[config.mk]
export PLATFORM = asap7
export DESIGN_NAME = down_port_arbiter_flat
export DESIGN_NICKNAME = d
export VERILOG_FILES = /design/src/rtl/down_port_arbiter_if.sv /design/src/rtl/down_port_arbiter.sv /design/src/flat_wrapper.sv
export SDC_FILE = /design/constraint.sdc
export NUM_CORES = 1
export LEC_CHECK = 0
export ABC_CLOCK_PERIOD_IN_PS = 586
export BUFFER_PORTS_ARGS = -buffer_cell BUFx2_ASAP7_75t_R
export CAP_MARGIN = 15
export CORE_MARGIN = 1
export CORE_UTILIZATION = 59
export CORNER = BC
export CTS_CLUSTER_DIAMETER = 5
export DETAILED_ROUTE_END_ITERATION = 6
export GPL_TIMING_DRIVEN = 0
export PLACE_DENSITY = 0.94
export REMOVE_ABC_BUFFERS = 1
export SLEW_MARGIN = 30
export SYNTH_ARGS = -nofsm -noshare
export SYNTH_HDL_FRONTEND = slang
export SYNTH_SLANG_ARGS = --single-unit
[constraint.sdc]
# times in ps, capacitances in fF
create_clock -name clk -period 586 [get_ports clk]
set_clock_uncertainty 10 [all_clocks]
set_input_delay 117.2 -clock clk [delete_from_list [all_inputs] [get_ports clk]]
set_output_delay 117.2 -clock clk [all_outputs]
set_load 5 [all_outputs]
[src/rtl/down_port_arbiter_if.sv]
// Request/pop handshake between the VC buffers, the NI and the downstream port arbiter.
// master = requester side (VC buffers / NI / credit return), slave = arbiter side.
interface down_port_arbiter_if;
  logic       vc0_valid;
  logic [1:0] vc0_type;
  logic       vc1_valid;
  logic [1:0] vc1_type;
  logic       ni_valid;
  logic [1:0] ni_type;
  logic       credit_in;
  logic       pop_vc0;
  logic       pop_vc1;
  logic       pop_ni;

  modport master (
    output vc0_valid, vc0_type, vc1_valid, vc1_type, ni_valid, ni_type, credit_in,
    input  pop_vc0, pop_vc1, pop_ni
  );

  modport slave (
    input  vc0_valid, vc0_type, vc1_valid, vc1_type, ni_valid, ni_type, credit_in,
    output pop_vc0, pop_vc1, pop_ni
  );
endinterface

[src/rtl/down_port_arbiter.sv]
// Round-robin, packet-atomic, credit-aware arbiter for the downstream output (VC0, VC1, NI).
// Optional starvation watchdog enabled by defining ARB_WATCHDOG_EN.
module down_port_arbiter #(
  parameter  int CREDITS    = 4,
  parameter  int STARVE_LIM = 64,
  localparam int CW         = $clog2(CREDITS + 1)
) (
  input  logic                clk,
  input  logic                rst,
  down_port_arbiter_if.slave  req,
  output logic                sel_src,
  output logic                sel_vc,
  output logic                out_valid,
  output logic                busy,
  output logic [CW-1:0]       credit_cnt,
  output logic                starve_err
);

  localparam logic [1:0]    FT_HEAD  = 2'b01;
  localparam logic [1:0]    FT_TAIL  = 2'b10;
  localparam logic [1:0]    SRC_NI   = 2'd2;
  localparam logic [CW-1:0] CRED_MAX = CW'(CREDITS);

  typedef enum logic {IDLE, LOCKED} state_t;

  state_t        state_reg, state_next;
  logic [1:0]    owner_reg, owner_next;
  logic [1:0]    rr_ptr_reg, rr_ptr_next;
  logic [CW-1:0] credit_cnt_reg, credit_next;
  logic          sel_src_reg, sel_vc_reg, out_valid_reg, busy_reg;

  // Index 3 is a permanently idle slot so 2-bit indices never fall off the end.
  logic [3:0]    req_valid;
  logic [1:0]    req_type [4];
  logic          win_found;
  logic [1:0]    win_idx, cand;
  logic          grant_valid;
  logic [1:0]    grant_idx;
  logic [2:0]    pop_vec;
  logic          has_credit;

  assign req_valid   = {1'b0, req.ni_valid, req.vc1_valid, req.vc0_valid};
  assign req_type[0] = req.vc0_type;
  assign req_type[1] = req.vc1_type;
  assign req_type[2] = req.ni_type;
  assign req_type[3] = 2'b00;
  assign has_credit  = (credit_cnt_reg != '0);

  function automatic logic [1:0] wrap3(input logic [2:0] v);
    logic [2:0] t;
    t = (v >= 3'd3) ? v - 3'd3 : v;
    return t[1:0];
  endfunction

  // Scan from the far end so the requester closest to rr_ptr wins.
  always_comb begin
    win_found = 1'b0;
    win_idx   = rr_ptr_reg;
    cand      = rr_ptr_reg;
    for (int k = 2; k >= 0; k--) begin
      cand = wrap3({1'b0, rr_ptr_reg} + 3'(k));
      if (req_valid[cand]) begin
        win_found = 1'b1;
        win_idx   = cand;
      end
    end
  end

  always_ff @(posedge clk or negedge rst) begin
    if (!rst) begin
      state_reg  <= IDLE;
      owner_reg  <= 2'd0;
      rr_ptr_reg <= 2'd0;
    end else begin
      state_reg  <= state_next;
      owner_reg  <= owner_next;
      rr_ptr_reg <= rr_ptr_next;
    end
  end

  always_comb begin
    state_next  = state_reg;
    owner_next  = owner_reg;
    rr_ptr_next = rr_ptr_reg;
    grant_valid = 1'b0;
    grant_idx   = win_idx;
    case (state_reg)
      IDLE: begin
        if (win_found && has_credit) begin
          grant_valid = 1'b1;
          // Anything but a head is forwarded as a complete one-flit packet.
          if (req_type[win_idx] == FT_HEAD) begin
            state_next = LOCKED;
            owner_next = win_idx;
          end else begin
            rr_ptr_next = wrap3({1'b0, win_idx} + 3'd1);
          end
        end
      end
      LOCKED: begin
        grant_idx = owner_reg;
        if (req_valid[owner_reg] && has_credit) begin
          grant_valid = 1'b1;
          if (req_type[owner_reg] == FT_TAIL) begin
            state_next  = IDLE;
            rr_ptr_next = wrap3({1'b0, owner_reg} + 3'd1);
          end
        end
      end
      default: state_next = IDLE;
    endcase
  end

  always_comb begin
    pop_vec = 3'b000;
    if (rst && grant_valid) begin
      pop_vec[grant_idx] = 1'b1;
    end
  end

  assign req.pop_vc0 = pop_vec[0];
  assign req.pop_vc1 = pop_vec[1];
  assign req.pop_ni  = pop_vec[2];

  always_comb begin
    credit_next = credit_cnt_reg;
    if (grant_valid && !req.credit_in) begin
      credit_next = credit_cnt_reg - 1'b1;
    end else if (!grant_valid && req.credit_in && credit_cnt_reg != CRED_MAX) begin
      credit_next = credit_cnt_reg + 1'b1;
    end
  end

  // Selects are registered to line up with the FIFO read data one cycle after the pop.
  always_ff @(posedge clk or negedge rst) begin
    if (!rst) begin
      credit_cnt_reg <= CRED_MAX;
      sel_src_reg    <= 1'b0;
      sel_vc_reg     <= 1'b0;
      out_valid_reg  <= 1'b0;
      busy_reg       <= 1'b0;
    end else begin
      credit_cnt_reg <= credit_next;
      out_valid_reg  <= grant_valid;
      busy_reg       <= (state_reg == LOCKED) || (state_next == LOCKED);
      if (grant_valid) begin
        sel_src_reg <= (grant_idx != SRC_NI);
        sel_vc_reg  <= (grant_idx == 2'd1);
      end
    end
  end

  assign credit_cnt = credit_cnt_reg;
  assign sel_src    = sel_src_reg;
  assign sel_vc     = sel_vc_reg;
  assign out_valid  = out_valid_reg;
  assign busy       = busy_reg;

`ifdef ARB_WATCHDOG_EN
  localparam int            WW     = $clog2(STARVE_LIM + 1);
  localparam logic [WW-1:0] WD_MAX = WW'(STARVE_LIM);

  logic [2:0] starve_hit;
  logic       starve_err_reg;

  for (genvar gi = 0; gi < 3; gi++) begin : g_wd
    logic [WW-1:0] wait_reg, wait_next;

    always_comb begin
      wait_next = '0;
      if (req_valid[gi] && !pop_vec[gi]) begin
        wait_next = (wait_reg == WD_MAX) ? wait_reg : wait_reg + 1'b1;
      end
    end

    always_ff @(posedge clk or negedge rst) begin
      if (!rst) begin
        wait_reg <= '0;
      end else begin
        wait_reg <= wait_next;
      end
    end

    assign starve_hit[gi] = (wait_next == WD_MAX);
  end

  always_ff @(posedge clk or negedge rst) begin
    if (!rst) begin
      starve_err_reg <= 1'b0;
    end else if (|starve_hit) begin
      starve_err_reg <= 1'b1;
    end
  end

  assign starve_err = starve_err_reg;
`else
  // Watchdog absent: flag tied low (STARVE_LIM referenced only to keep it live).
  assign starve_err = 1'b0 && (STARVE_LIM > 0);
`endif

endmodule

[src/flat_wrapper.sv]
// flat-port wrapper written by rule: the top's interface ports become plain ports
module down_port_arbiter_flat 
#(
  parameter  int CREDITS    = 4,
  parameter  int STARVE_LIM = 64,
  localparam int CW         = $clog2(CREDITS + 1)
)
  (clk, rst, sel_src, sel_vc, out_valid, busy, credit_cnt, starve_err, req_vc0_valid, req_vc0_type, req_vc1_valid, req_vc1_type, req_ni_valid, req_ni_type, req_credit_in, req_pop_vc0, req_pop_vc1, req_pop_ni);
  down_port_arbiter_if req_i ();
  input  logic clk;
  input  logic rst;
  output logic sel_src;
  output logic sel_vc;
  output logic out_valid;
  output logic busy;
  output logic [CW-1:0] credit_cnt;
  output logic starve_err;
  input wire logic [$bits(req_i.vc0_valid)-1:0] req_vc0_valid;
  input wire logic [$bits(req_i.vc0_type)-1:0] req_vc0_type;
  input wire logic [$bits(req_i.vc1_valid)-1:0] req_vc1_valid;
  input wire logic [$bits(req_i.vc1_type)-1:0] req_vc1_type;
  input wire logic [$bits(req_i.ni_valid)-1:0] req_ni_valid;
  input wire logic [$bits(req_i.ni_type)-1:0] req_ni_type;
  input wire logic [$bits(req_i.credit_in)-1:0] req_credit_in;
  output wire logic [$bits(req_i.pop_vc0)-1:0] req_pop_vc0;
  output wire logic [$bits(req_i.pop_vc1)-1:0] req_pop_vc1;
  output wire logic [$bits(req_i.pop_ni)-1:0] req_pop_ni;
  assign req_i.vc0_valid = req_vc0_valid;
  assign req_i.vc0_type = req_vc0_type;
  assign req_i.vc1_valid = req_vc1_valid;
  assign req_i.vc1_type = req_vc1_type;
  assign req_i.ni_valid = req_ni_valid;
  assign req_i.ni_type = req_ni_type;
  assign req_i.credit_in = req_credit_in;
  assign req_pop_vc0 = req_i.pop_vc0;
  assign req_pop_vc1 = req_i.pop_vc1;
  assign req_pop_ni = req_i.pop_ni;
  down_port_arbiter #(.CREDITS(CREDITS), .STARVE_LIM(STARVE_LIM)) u_core (.clk(clk), .rst(rst), .req(req_i), .sel_src(sel_src), .sel_vc(sel_vc), .out_valid(out_valid), .busy(busy), .credit_cnt(credit_cnt), .starve_err(starve_err));
endmodule
# After elaboration in Yosys (flattened, before gate mapping)
# Cells that the tools add are included.
[word_totals] ff_bits=12 inputBits=12 output_inout_bits=11 elab_cells=102
[classes] addsub=11 n_lt_le_gt_ge=13 eq_ne=9 n_mux=44 bitwise_logic=3 n_reduce_logical=14
[op_table] cell="2-bit two-way mux" n=17
[op_table] cell="2-bit by 3-bit less-than comparator with 1-bit output, second input constant" n=5
[op_table] cell="1-bit two-way mux" n=14
[op_table] cell="3-bit by 2-bit greater-or-equal comparator with 1-bit output, second input constant" n=4
[op_table] cell="2-bit subtractor, second input constant" n=5
[op_table] cell="2-bit by 1-bit adder with 3-bit output, second input constant" n=3
[op_table] cell="3-bit two-way mux" n=3
[op_table] cell="1-bit binary-select mux with 2-bit select" n=4
[op_table] cell="2-bit binary-select mux with 2-bit select" n=2
[op_table] cell="2-bit != test, second input constant" n=4
[op_table] cell="1-bit logical AND" n=7
[op_table] cell="3-bit greater-or-equal comparator, second input constant" n=2
[op_table] cell="2-bit NOT with 3-bit output" n=2
[op_table] cell="2-bit by 1-bit equality test with 1-bit output, second input constant" n=2
[op_table] cell="1-bit one-hot mux with 2 select lines" n=2
[op_table] cell="2-bit one-hot mux with 2 select lines" n=1
[op_table] cell="4-bit AND reduction" n=1
[op_table] cell="2-bit by 2-bit adder with 3-bit output, second input constant" n=1
[op_table] cell="3-bit by 1-bit adder with 3-bit output, second input constant" n=1
[op_table] cell="3-bit != test, second input constant" n=1
[op_table] cell="3-bit AND reduction" n=1
[op_table] cell="3-bit nonzero test" n=1
[op_table] cell="3-bit by 1-bit subtractor with 3-bit output, second input constant" n=1
[op_table] cell="1-bit demux with 2-bit select" n=1
[op_table] cell="8 further kinds" n=9

# Logic depth before layout (Yosys ltp)
# Gate-level depths: netlist of run 1.
[logic_depth] word_depth=17 depth_mapped=9 ltp_nobuf=9

# Least setup slack after synthesis of run 1
# OpenSTA, ideal clock, no wires.
[synth_path] path_type="input -> output" from="input req_vc1_valid" to="output req_pop_vc0" arrival_ps=239.2 t_required_ps=458.8 slack_ps=219.6 path_stages=7 path_buffers=1 cell_sequence="BUFx6f OR3x1 OR2x2 OA21x2 NAND2x2 INVx6 AND4x1"
[synth_via] elab_cells_between_ends=27 classes_between="2 x order compare; 21 x mux; 4 x reduce/logical"
[synth_rtl] item="start: declaration" line_no="flat_wrapper.sv:20" rtl="input wire logic [$bits(req_i.vc1_valid)-1:0] req_vc1_valid;"
[synth_rtl] item="1-bit binary-select mux with 2-bit select" line_no="down_port_arbiter.sv:62" rtl="if (req_valid[cand]) begin"
[synth_rtl] item="1-bit two-way mux (implied by the code)" line_no="down_port_arbiter.sv:62"
[synth_rtl] item="1-bit two-way mux (3 in a row)" line_no="down_port_arbiter.sv:62"
[synth_rtl] item="1-bit logical AND" line_no="down_port_arbiter.sv:89" rtl="if (win_found && has_credit) begin"
[synth_rtl] item="1-bit two-way mux" line_no="down_port_arbiter.sv:89"
[synth_rtl] item="1-bit one-hot mux with 2 select lines *" line_no="down_port_arbiter.sv:87" rtl="case (state_reg)"
[synth_rtl] item="net u_core.grant_valid" line_no="down_port_arbiter.sv:37" rtl="logic grant_valid;"
[synth_rtl] item="1-bit logical AND *" line_no="down_port_arbiter.sv:116" rtl="if (rst && grant_valid) begin"
[synth_rtl] item="3-bit two-way mux *" line_no="down_port_arbiter.sv:116"
[synth_rtl] item="end: declaration" line_no="flat_wrapper.sv:25" rtl="output wire logic [$bits(req_i.pop_vc0)-1:0] req_pop_vc0;"
# The timed path passes the listed nets; every way through them passes the cells marked *. The select of a mux whose other input is x is not followed.

# Worst setup path in the final report of run 1
[layout_path] from="input req_vc0_valid" to="output req_pop_vc0"
[layout_via] elab_cells_between_ends=27 classes_between="2 x order compare; 21 x mux; 4 x reduce/logical"
[layout_rtl] item="start: declaration" line_no="flat_wrapper.sv:18" rtl="input wire logic [$bits(req_i.vc0_valid)-1:0] req_vc0_valid;"
[layout_rtl] item="1-bit binary-select mux with 2-bit select" line_no="down_port_arbiter.sv:62"
[layout_rtl] item="1-bit two-way mux (implied by the code)" line_no="down_port_arbiter.sv:62"
[layout_rtl] item="1-bit two-way mux (3 in a row)" line_no="down_port_arbiter.sv:62"
[layout_rtl] item="1-bit logical AND" line_no="down_port_arbiter.sv:89"
[layout_rtl] item="1-bit two-way mux" line_no="down_port_arbiter.sv:89"
[layout_rtl] item="1-bit one-hot mux with 2 select lines *" line_no="down_port_arbiter.sv:87"
[layout_rtl] item="net u_core.grant_valid" line_no="down_port_arbiter.sv:37"
[layout_rtl] item="1-bit logical AND *" line_no="down_port_arbiter.sv:116"
[layout_rtl] item="3-bit two-way mux *" line_no="down_port_arbiter.sv:116"
# Marked as above.

==> impl_metrics.sql, run 1 <==
INSERT INTO impl_metrics (metric_group, metric, value, unit) VALUES
('route', 'drt_pass1_iterations', '4', ''),
('floorplanning', 'die_h', '6.961', 'um'),
('sta', 'timing.final.crit_share', '67.78', '%'),
('power_and_ir_drop', 'power.density_cell_area', '14840', 'mW/mm2'),
('setup_path', 'critical_path_required', '459', 'ps'),
('cts', 'post_cts_hold_buffer_count', '0', ''),
('cts', 'clk_root_buffer_cell', 'BUFx2_ASAP7_75t_R', ''),
('logic_synthesis', 'post-synth-top-area-fraction', '31.33', '%'),
('logic_synthesis', 'yosysWarnings', '1', ''),
('setup_path', 'cpPeakStageDelay', '20', 'ps'),
('global_routing', 'grt.m3_usage', '15.20', '%'),
('setup_path', 'crit_arrival', '270', 'ps'),
('sta', 'fmaxAchievable', '2518', 'MHz'),
('sta', 'hold_viol', '0', ''),
('logic_synthesis', 'postSynth.topFlopCell', 'DFFASRHQNx1_ASAP7_75t_R', ''),
('logic_synthesis', 'async_reset_ff_share', '100.0', '%'),
('cts', 'ctsHtreeMaxLevel', '1', ''),
('route', 'route.detailed.wl_per_inst', '1.516', 'um'),
('min_path', 'holdPathEnd', 'u_core.credit_cnt[1]', ''),
('sta', 'setup_viol_count_final', '0', ''),
('placed_design', 'post-place-cells', '180', ''),
('floorplanning', 'placementRows', '18', ''),
('floorplanning', 'fp.coreArea', '23.88', 'um2'),
('global_routing', 'grt_usage', '7.070', '%'),
('logic_synthesis', 'syn-mean-instance-area', '0.1263', 'um2'),
('setup_path', 'cpMostUsedCell', 'BUFx2_ASAP7_75t_R', ''),
('status', 'run_status', 'finished clean', ''),
('placed_design', 'buffer_ports.inserted', '21', ''),
('sta', 'rsz0062_at_grt', 'false', ''),
('cts', 'cts_resized', '0', ''),
('min_path', 'hold_path.class', 'register to register', ''),
('power_and_ir_drop', 'peakVddDrop', '6.737', 'mV'),
('sta', 'setup_total_negative_slack', '0', 'ps'),
('logic_synthesis', 'yosysMostFrequentCell', 'INVx1_ASAP7_75t_R', ''),
('sta', 'final.setup.worst_slack', '188.8', 'ps'),
('global_routing', 'grt-ovfl-total', '0', ''),
('layout', 'synthToLayoutAreaGrowth', '21.78', '%'),
('logic_synthesis', 'synthesis.instances', '115', ''),
('logic_synthesis', 'yosysTopAreaCell', 'DFFASRHQNx1_ASAP7_75t_R', ''),
('cts', 'cts_tree', 'done', ''),
('logic_synthesis', 'seq_area_frac_synth', '31.33', '%'),
('placed_design', 'dp_hpwl', '226.8', 'um'),
('setup_path', 'worstSetupStartpointType', 'input pin', ''),
('global_routing', 'grt_pass1_wl', '449', 'um'),
('min_path', 'whs_path_depth', '1', ''),
('global_routing', 'first_global_vias', '1047', ''),
('cts', 'clk_path_buf_depth', '2', ''),
('route', 'detail_route.vias_per_cell', '6.386', ''),
('logic_synthesis', 'synth_commonest_cells', 'INVx1_ASAP7_75t_R (19), DFFASRHQNx1_ASAP7_75t_R (12), OA21x2_ASAP7_75t_R (10)', ''),
('cts', 'cts.repair_timing.setup_buffer_count', '0', ''),
('floorplanning', 'die-area', '48.46', 'um2'),
('logic_synthesis', 'syn_area', '14.52', 'um2'),
('setup_path', 'worstPathBufferInverterCount', '3', ''),
('job', 'max_cap_viol_count', '0', ''),
('sta', 'timing.slew.headroom', '76.05', '%'),
('setup_path', 'r2r_worst_path_depth', '8', ''),
('logic_synthesis', 'ys_seq_elements', '12', ''),
('layout', 'antenna_cells_inserted', '0', ''),
('floorplanning', 'initial_core_util', '60.81', '%'),
('global_routing', 'grt_use_m4', '2.041', '%'),
('sta', 'worst-slew-pin-transition', '76.64', 'ps'),
('floorplanning', 'boundaryPins', '23', ''),
('layout', 'finish.cell_count_without_fillers', '184', ''),
('cts', 'cts.sinks', '12', ''),
('layout', 'final_net_count', '161', ''),
('placed_design', 'pre_cts_slack', '191.0', 'ps'),
('setup_path', 'crit_path_cell_trace', 'BUFx2 -> AND2x2 -> AO21x1 -> AO22x2 -> OA21x2 -> NAND2x2 -> INVx6 -> AND4x1 -> BUFx2', ''),
('setup_path', 'regToRegSetupSlack', '323', 'ps'),
('layout', 'drive_above_1_share', '38.51', '%'),
('min_path', 'hp-start', 'u_core.credit_cnt[1]', ''),
('global_routing', 'busiest_layer', 'M3', '');
[placed cells by master (no fill, tap or decap)]
cell type / n
AND2x2_ASAP7_75t_R: 8
AND2x4_ASAP7_75t_R: 1
AND3x1_ASAP7_75t_R: 7
AND4x1_ASAP7_75t_R: 2
AO21x1_ASAP7_75t_R: 5
AO221x1_ASAP7_75t_R: 2
AO22x1_ASAP7_75t_R: 3
AO22x2_ASAP7_75t_R: 2
AO32x1_ASAP7_75t_R: 4
AOI21x1_ASAP7_75t_R: 2
AOI221x1_ASAP7_75t_R: 1
BUFx2_ASAP7_75t_R: 24
BUFx8_ASAP7_75t_R: 1
DFFASRHQNx1_ASAP7_75t_R: 12
INVx1_ASAP7_75t_R: 19
INVx2_ASAP7_75t_R: 1
INVx6_ASAP7_75t_R: 1
NAND2x1_ASAP7_75t_R: 7
NAND2x2_ASAP7_75t_R: 1
NOR2x1_ASAP7_75t_R: 4
NOR3x1_ASAP7_75t_R: 3
OA211x2_ASAP7_75t_R: 1
OA21x2_ASAP7_75t_R: 10
OA22x2_ASAP7_75t_R: 1
OA31x2_ASAP7_75t_R: 1
OA33x2_ASAP7_75t_R: 1
OAI22x1_ASAP7_75t_R: 1
OR2x2_ASAP7_75t_R: 3
OR3x1_ASAP7_75t_R: 2
OR4x1_ASAP7_75t_R: 1
TIEHIx1_ASAP7_75t_R: 12
TIELOx1_ASAP7_75t_R: 1
XNOR2x1_ASAP7_75t_R: 3
XOR2x2_ASAP7_75t_R: 1
[layout make-up]
class / count / area [um2]
clock buffer: 4 / 0.3937
tie: 13 / 0.5686
multi-input combinational: 77 / 8.588
timing repair buffer: 21 / 1.531
tap: 36 / 1.050
inverter: 21 / 1.006
fill: 116 / 6.197
sequential: 12 / 4.549
[power by group]
part	switching [uW]	internal, uW
registers	17.9	53.4
clock network	10.4	14.5
logic	88.5	77.8
total	117	146
[routing by layer]
metal | up-vias | wire length (um)
M7 | - | 0
M6 | 0 | 0
M5 | 0 | 13
M4 | 16 | 23
M2 | 634 | 93
M1 | 443 | -
M3 | 82 | 148
[worst max path at each step]
| stage | cells after the start | endpoint | start |
|---|---|---|---|
| finish | 9 | req_pop_vc0 | req_vc0_valid |
| global route | 9 | req_pop_vc0 | req_vc0_valid |
| CTS | 9 | req_pop_vc1 | req_vc0_valid |
| detailed placement | 9 | req_pop_vc1 | req_vc0_valid |
| global placement | 9 | req_pop_vc0 | req_vc0_valid |
| floorplan | 7 | req_pop_vc0 | req_vc0_valid |
[logic make-up after synthesis]
family,count (synthesis),synth area share [%]
xor gates and xnor gates,4,4.719
AOI/OAI and AO/OA,34,28.31
and+or+nand+nor,39,26.10
other,2,0.6024
DFF,12,31.33
buffers and inverters,24,8.936
[per-stage QoR]
stage               hold slack [ps]  utilization [%]  power [uW]  cell area [um2]
detailed placement            31.51            72.41       238.1            17.29
floorplan                     29.69                -       210.1            14.71
finish                        31.41            74.05       262.5            17.69
global route                  32.79            74.05       271.0            17.69
CTS                           31.66            74.05       263.1            17.69
global placement              30.74            72.41       234.2            17.29
(Power assumes the default switching activity.)
==> inputs of run 2 (changes only) <==
--- a/config.mk
+++ b/config.mk
@@ -5,16 +5,16 @@
 export SDC_FILE = /design/constraint.sdc
 export NUM_CORES = 1
 export LEC_CHECK = 0
-export ABC_CLOCK_PERIOD_IN_PS = 586
+export ABC_CLOCK_PERIOD_IN_PS = 407
 export BUFFER_PORTS_ARGS = -buffer_cell BUFx2_ASAP7_75t_R
 export CAP_MARGIN = 15
 export CORE_MARGIN = 1
-export CORE_UTILIZATION = 59
+export CORE_UTILIZATION = 55
 export CORNER = BC
 export CTS_CLUSTER_DIAMETER = 5
 export DETAILED_ROUTE_END_ITERATION = 6
 export GPL_TIMING_DRIVEN = 0
-export PLACE_DENSITY = 0.94
+export PLACE_DENSITY = 0.89
 export REMOVE_ABC_BUFFERS = 1
 export SLEW_MARGIN = 30
 export SYNTH_ARGS = -nofsm -noshare
==> constraint.sdc (replaced) <==
# times in ps, capacitances in fF
create_clock -name clk -period 407 [get_ports clk]
set_clock_uncertainty 10 [all_clocks]
set_input_delay 81.4 -clock clk [delete_from_list [all_inputs] [get_ports clk]]
set_output_delay 81.4 -clock clk [all_outputs]
set_load 5 [all_outputs]
==> impl_metrics.sql, run 2 (synthesized netlist as in run 1, its figures left out) <==
INSERT INTO impl_metrics (metric_group, metric, value, unit) VALUES
('cts', 'cts_tree', 'done', ''),
('placed_design', 'dp_hpwl', '220.9', 'um'),
('setup_path', 'worstPathMaxFanout', '12', ''),
('floorplanning', 'fp.coreArea', '24.67', 'um2'),
('sta', 'timing.final.crit_share', '85.51', '%'),
('layout', 'antenna_cells_inserted', '0', ''),
('sta', 'timing.slew.headroom', '74.87', '%'),
('min_path', 'hold_path.class', 'register to register', ''),
('sta', 'rsz0062_at_grt', 'false', ''),
('sta', 'final_period_minus_worst_setup_slack', '348.0', 'ps'),
('cts', 'cts-buffers-inserted', '3', ''),
('placed_design', 'buffer_ports.inserted', '21', ''),
('cts', 'clk_root_buffer_cell', 'BUFx2_ASAP7_75t_R', ''),
('route', 'vias_after_detailed_routing', '1157', ''),
('global_routing', 'grt-ovfl-total', '0', ''),
('setup_path', 'critical_path_start_end_classification', 'register to output pin', ''),
('cts', 'clk_path_buf_depth', '2', ''),
('power_and_ir_drop', 'peakVddDrop', '8.950', 'mV'),
('cts', 'clk_transition_reported_paths', '15', 'ps'),
('floorplanning', 'die-area', '50.95', 'um2'),
('route', 'wl_m4', '29', 'um'),
('setup_path', 'regToRegSetupSlack', '145', 'ps'),
('sta', 'hold_viol', '0', ''),
('job', 'max_cap_viol_count', '0', ''),
('setup_path', 'critical_path_required', '316', 'ps'),
('floorplanning', 'initial_core_util', '58.87', '%'),
('layout', 'finish.cell_count_without_fillers', '183', ''),
('cts', 'cts.sinks', '12', ''),
('sta', 'fmaxAchievable', '2873', 'MHz'),
('sta', 'report.final.slew_viol_count', '0', ''),
('route', 'wirelength_m2', '97', 'um'),
('setup_path', 'crit_arrival', '257', 'ps'),
('global_routing', 'grt_pass1_wl', '475', 'um'),
('floorplanning', 'boundaryPins', '23', ''),
('route', 'topRoutingLayerUsed', 'M5', ''),
('placed_design', 'pre_cts_slack', '84.56', 'ps'),
('sta', 'setup_viol_count_final', '0', ''),
('global_routing', 'grt_start_max_net_pins', '16', ''),
('cts', 'clock_latency', '30', 'ps'),
('route', 'routed_wirelength', '285', 'um'),
('placed_design', 'post-place-cells', '180', ''),
('placed_design', 'global_placement_routability_congestion', '0.4811', ''),
('cts', 'cts.repair_timing.setup_buffer_count', '0', ''),
('route', 'detail_route.vias_per_cell', '6.322', ''),
('layout', 'synthToLayoutAreaGrowth', '20.58', '%'),
('floorplanning', 'placementRows', '18', ''),
('sta', 'whs', '31.49', 'ps'),
('route', 'antenna_left', '0', ''),
('setup_path', 'worstSetupStartpointType', 'register', ''),
('route', 'drt_pass1_iterations', '3', ''),
('floorplanning', 'die_w', '7.138', 'um'),
('layout', 'drive_above_1_share', '38.10', '%'),
('route', 'wl_m3', '147', 'um'),
('cts', 'cts_resized', '0', ''),
('route', 'drtIter0Drc', '81', ''),
('layout', 'mostFrequentLayoutCell', 'BUFx2_ASAP7_75t_R', ''),
('sta', 'setup_total_negative_slack', '0', 'ps'),
('power_and_ir_drop', 'power.density_cell_area', '20940', 'mW/mm2'),
('cts', 'ctsHtreeMaxLevel', '1', ''),
('route', 'drcViolationCount', '0', ''),
('power_and_ir_drop', 'leakagePower', '0.008841', 'uW'),
('layout', 'final_net_count', '161', ''),
('global_routing', 'first_global_vias', '1117', ''),
('layout', 'final.fill_count', '137', ''),
('route', 'route.detailed.wl_per_inst', '1.557', 'um'),
('floorplanning', 'die_h', '7.138', 'um'),
('status', 'run_status', 'finished clean', ''),
('layout', 'final_cell_mix', 'BUFx2_ASAP7_75t_R (24), INVx1_ASAP7_75t_R (19), DFFASRHQNx1_ASAP7_75t_R (12), TIEHIx1_ASAP7_75t_R (12), OA21x2_ASAP7_75t_R (10)', ''),
('layout', 'final_core_util', '70.98', '%'),
('sta', 'final.setup.worst_slack', '58.97', 'ps'),
('sta', 'worst-slew-pin-transition', '80.42', 'ps'),
('cts', 'post_cts_hold_buffer_count', '0', ''),
('layout', 'largest_register_ff_count', '3', ''),
('setup_path', 'critical_path.endpoint_type', 'output pin', ''),
('global_routing', 'grt_usage', '7.238', '%');
-- run 2: changes by cell type in the layout (fill, tap and decap cells not counted), sizes merged --
cell,previous run,this run
BUF,25,24
-- run 2: power by group --
| part | internal (uW) | leakage (uW) | switching, uW |
|---|---|---|---|
| Clock | 9.98 | 0.000130 | 13.8 |
| Combinational | 112 | 0.00729 | 128 |
| Sequential | 77.0 | 0.00143 | 26.0 |
| Total | 199 | 0.00884 | 168 |
-- run 2: metrics by stage --
stage	instance area [um2]	total power, uW
after global placement	17.29	337.6
final	17.51	366.7
after detailed placement	17.29	342.0
after global routing	17.51	378.3
after CTS	17.51	366.0
after floorplan	14.71	302.5
-- run 2: area by class of cell --
cell class / instances / area, um2 / area share, %
inverter: 21 / 1.006 / 5.745
sequential: 12 / 4.549 / 25.98
tie: 13 / 0.5686 / 3.247
multi-input combinational: 77 / 8.588 / 49.04
timing repair buffer: 21 / 1.531 / 8.743
clock buffer: 3 / 0.2187 / 1.249
tap: 36 / 1.050 / 5.995
-- run 2: routing by layer --
layer / vias to the layer above / track usage [%]
M7: - / 0
M6: 0 / 0
M5: 0 / 2.282
M4: 14 / 2.068
M3: 86 / 15.22
M2: 614 / 15.66
M1: 443 / -
-- run 2: path summary, 6_finish.rpt --
check	endpoint	cells after the start	from
worst min register to register	u_core.credit_cnt[1]	1	u_core.credit_cnt[1]
worst max register to register	u_core.credit_cnt[2]	8	u_core.state_reg
worst min-delay path	u_core.credit_cnt[1]	1	u_core.credit_cnt[1]
worst max-delay path	req_pop_vc0	7	u_core.state_reg
max in group asynchronous	u_core.credit_cnt[2]	1	rst
min in group asynchronous	u_core.owner_reg[0]	1	rst
-- run 2: worst max-delay path, cell delays in order (launching register included) --
cell and delay, ps:
DFFASRHQNx1_ASAP7_75t_R 72, INVx1_ASAP7_75t_R 43, OR2x2_ASAP7_75t_R 25, OA21x2_ASAP7_75t_R 18, NAND2x2_ASAP7_75t_R 12, INVx6_ASAP7_75t_R 11, AND4x1_ASAP7_75t_R 22, BUFx2_ASAP7_75t_R 20
==> inputs of run 3 (changes only) <==
--- a/config.mk
+++ b/config.mk
@@ -13,10 +13,9 @@
 export CORNER = BC
 export CTS_CLUSTER_DIAMETER = 5
 export DETAILED_ROUTE_END_ITERATION = 6
-export GPL_TIMING_DRIVEN = 0
 export PLACE_DENSITY = 0.89
-export REMOVE_ABC_BUFFERS = 1
 export SLEW_MARGIN = 30
 export SYNTH_ARGS = -nofsm -noshare
 export SYNTH_HDL_FRONTEND = slang
 export SYNTH_SLANG_ARGS = --single-unit
+export TNS_END_PERCENT = 5
==> impl_metrics.sql, run 3 (synthesized netlist as in run 1, its figures left out) <==
INSERT INTO impl_metrics (metric_group, metric, value, unit) VALUES
('power_and_ir_drop', 'switching_share', '44.28', '%'),
('layout', 'final_cell_mix', 'BUFx2_ASAP7_75t_R (24), INVx1_ASAP7_75t_R (19), DFFASRHQNx1_ASAP7_75t_R (12), TIEHIx1_ASAP7_75t_R (12), OA21x2_ASAP7_75t_R (10)', ''),
('sta', 'timing.slew.headroom', '76.36', '%'),
('sta', 'final.setup.worst_slack', '58.90', 'ps'),
('route', 'drtIter0Drc', '37', ''),
('cts', 'post_cts_hold_buffer_count', '0', ''),
('layout', 'drive_above_1_share', '38.51', '%'),
('setup_path', 'critical_path_start_end_classification', 'register to output pin', ''),
('global_routing', 'grt_usage', '6.775', '%'),
('floorplanning', 'die_h', '7.138', 'um'),
('setup_path', 'worst_r2r_endpoint', 'u_core.credit_cnt[2]', ''),
('cts', 'cts.repair_timing.setup_buffer_count', '0', ''),
('setup_path', 'r2r_worst_path_depth', '8', ''),
('placed_design', 'post-place-cells', '180', ''),
('floorplanning', 'boundaryPins', '23', ''),
('power_and_ir_drop', 'leakagePower', '0.008993', 'uW'),
('global_routing', 'first_global_vias', '1053', ''),
('setup_path', 'regToRegSetupSlack', '147', 'ps'),
('setup_path', 'worstPathMaxFanout', '12', ''),
('route', 'routed_wirelength', '259', 'um'),
('setup_path', 'crit_path_cell_trace', 'INVx1 -> OR2x2 -> OA21x2 -> NAND2x2 -> INVx6 -> AND4x1 -> BUFx2', ''),
('sta', 'hold_viol', '0', ''),
('layout', 'finish.cell_count_without_fillers', '184', ''),
('setup_path', 'worst_r2r_startpoint', 'u_core.state_reg', ''),
('cts', 'cts.sinks', '12', ''),
('cts', 'cts-buffers-inserted', '3', ''),
('route', 'detail_route.vias_per_cell', '6.201', ''),
('job', 'max_cap_viol_count', '0', ''),
('global_routing', 'grt-ovfl-total', '0', ''),
('cts', 'cts_tree', 'done', ''),
('floorplanning', 'placementRows', '18', ''),
('route', 'route.detailed.wl_per_inst', '1.408', 'um'),
('layout', 'final_net_count', '161', ''),
('power_and_ir_drop', 'comb_power_share', '63.2', '%'),
('power_and_ir_drop', 'p_seq_share', '27.3', '%'),
('layout', 'final.fill_count', '129', ''),
('global_routing', 'grt_start_max_net_pins', '16', ''),
('setup_path', 'worstSetupStartpointType', 'register', ''),
('power_and_ir_drop', 'peakVddDrop', '9.957', 'mV'),
('min_path', 'hold_path.class', 'register to register', ''),
('sta', 'setup_viol_count_final', '0', ''),
('layout', 'largest_register_ff_count', '3', ''),
('layout', 'synthToLayoutAreaGrowth', '21.78', '%'),
('setup_path', 'worstPathBufferInverterCount', '3', ''),
('sta', 'fmaxAchievable', '2873', 'MHz'),
('setup_path', 'crit_arrival', '257', 'ps'),
('placed_design', 'buffer_ports.inserted', '21', ''),
('cts', 'ctsHtreeMaxLevel', '1', ''),
('setup_path', 'crit_end', 'req_pop_vc0', ''),
('floorplanning', 'initial_core_util', '58.87', '%'),
('floorplanning', 'die-area', '50.95', 'um2'),
('cts', 'clock_latency', '30', 'ps'),
('sta', 'rsz0062_at_grt', 'false', ''),
('setup_path', 'critical_path.endpoint_type', 'output pin', ''),
('cts', 'cts_resized', '0', ''),
('cts', 'clk_path_buf_depth', '2', ''),
('sta', 'report.final.slew_viol_count', '0', ''),
('placed_design', 'global_placement_routability_congestion', '0.4805', ''),
('route', 'antenna_left', '0', ''),
('power_and_ir_drop', 'share_clk_of_total_power', '9.5', '%'),
('route', 'drt_pass1_iterations', '2', ''),
('status', 'run_status', 'finished clean', ''),
('layout', 'antenna_cells_inserted', '0', ''),
('route', 'drcViolationCount', '0', ''),
('power_and_ir_drop', 'switching_power', '166.7', 'uW'),
('placed_design', 'dp_hpwl', '210.6', 'um'),
('cts', 'clk_root_buffer_cell', 'BUFx2_ASAP7_75t_R', ''),
('setup_path', 'critical_path_required', '316', 'ps'),
('setup_path', 'cpPeakStageDelay', '72', 'ps'),
('setup_path', 'cp_num_cells', '7', ''),
('layout', 'mostFrequentLayoutCell', 'BUFx2_ASAP7_75t_R', ''),
('power_and_ir_drop', 'internal-power', '209.8', 'uW'),
('floorplanning', 'fp.coreArea', '24.67', 'um2'),
('sta', 'final_period_minus_worst_setup_slack', '348.1', 'ps'),
('setup_path', 'kind_of_cell_with_the_highest_combined_delay_on_the_critical_path', 'buffers and inverters', ''),
('cts', 'clk_transition_reported_paths', '16', 'ps'),
('power_and_ir_drop', 'power.density_cell_area', '21290', 'mW/mm2'),
('setup_path', 'critical_path_s_slowest_cell', 'DFFASRHQNx1_ASAP7_75t_R', ''),
('global_routing', 'grt_pass1_wl', '438', 'um'),
('sta', 'setup_total_negative_slack', '0', 'ps'),
('setup_path', 'timing.critical_path.from', 'u_core.state_reg', ''),
('route', 'vias_after_detailed_routing', '1141', ''),
('placed_design', 'pre_cts_slack', '84.27', 'ps'),
('sta', 'timing.final.crit_share', '85.53', '%'),
('sta', 'worst-slew-pin-transition', '75.66', 'ps'),
('floorplanning', 'die_w', '7.138', 'um');
[run 3: final cells by class]
cell class              instances  area (um2)  area share, %
multi-input cells              77       8.588          48.56
flip-flops and latches         12       4.549          25.72
repair buffers                 21       1.531          8.656
well taps                      36       1.050          5.936
inverters                      21       1.006          5.688
tie cells                      13      0.5686          3.215
clock buffers                   4      0.3937          2.226
[run 3: how the worst min path moves through the flow]
stage	from	slack, ps	cells past startpoint	to
2_1_floorplan	u_core.credit_cnt[1]	30	1	u_core.credit_cnt[1]
3_3_place_gp	u_core.credit_cnt[1]	31	1	u_core.credit_cnt[1]
3_5_place_dp	u_core.credit_cnt[1]	32	1	u_core.credit_cnt[1]
4_1_cts	u_core.credit_cnt[1]	32	1	u_core.credit_cnt[1]
5_1_grt	u_core.credit_cnt[1]	33	1	u_core.credit_cnt[1]
6_report	u_core.credit_cnt[1]	32	1	u_core.credit_cnt[1]
[run 3: per-stage QoR]
stage          total power [uW]  util [%]  hold slack, ps  cell area [um2]
2_1_floorplan             304.6         -           29.69            15.00
6_report                  376.5     71.69           31.75            17.69
3_5_place_dp              341.3     70.09           31.92            17.29
4_1_cts                   376.9     71.69           31.87            17.69
3_3_place_gp              339.0     70.09           30.87            17.29
5_1_grt                   388.8     71.69           33.47            17.69
[run 3: layer usage]
| metal | routed length, um | global-route usage (%) |
|---|---|---|
| M4 | 29 | 3.226 |
| M3 | 126 | 13.33 |
| M2 | 93 | 14.29 |
| M5 | 10 | 2.451 |
| M7 | 0 | 0 |
| M6 | 0 | 0 |
[run 3: power by group through the flow]
| stage | registers [uW] | logic, uW | clock network (uW) |
|---|---|---|---|
| floorplan | 97.5 | 207 | 0 |
| global placement | 103 | 236 | 0 |
| detailed placement | 104 | 237 | 0 |
| CTS | 103 | 238 | 36.0 |
| global route | 104 | 247 | 37.6 |
| finish | 103 | 238 | 35.6 |
[run 3: worst register-to-register path: stages (launching register included)]
cell                     delay, ps
DFFASRHQNx1_ASAP7_75t_R         72
INVx1_ASAP7_75t_R               44
OR2x2_ASAP7_75t_R               25
OA21x2_ASAP7_75t_R              18
NAND2x2_ASAP7_75t_R             13
INVx6_ASAP7_75t_R               12
AND2x4_ASAP7_75t_R              16
AO32x1_ASAP7_75t_R              22
XNOR2x1_ASAP7_75t_R             17
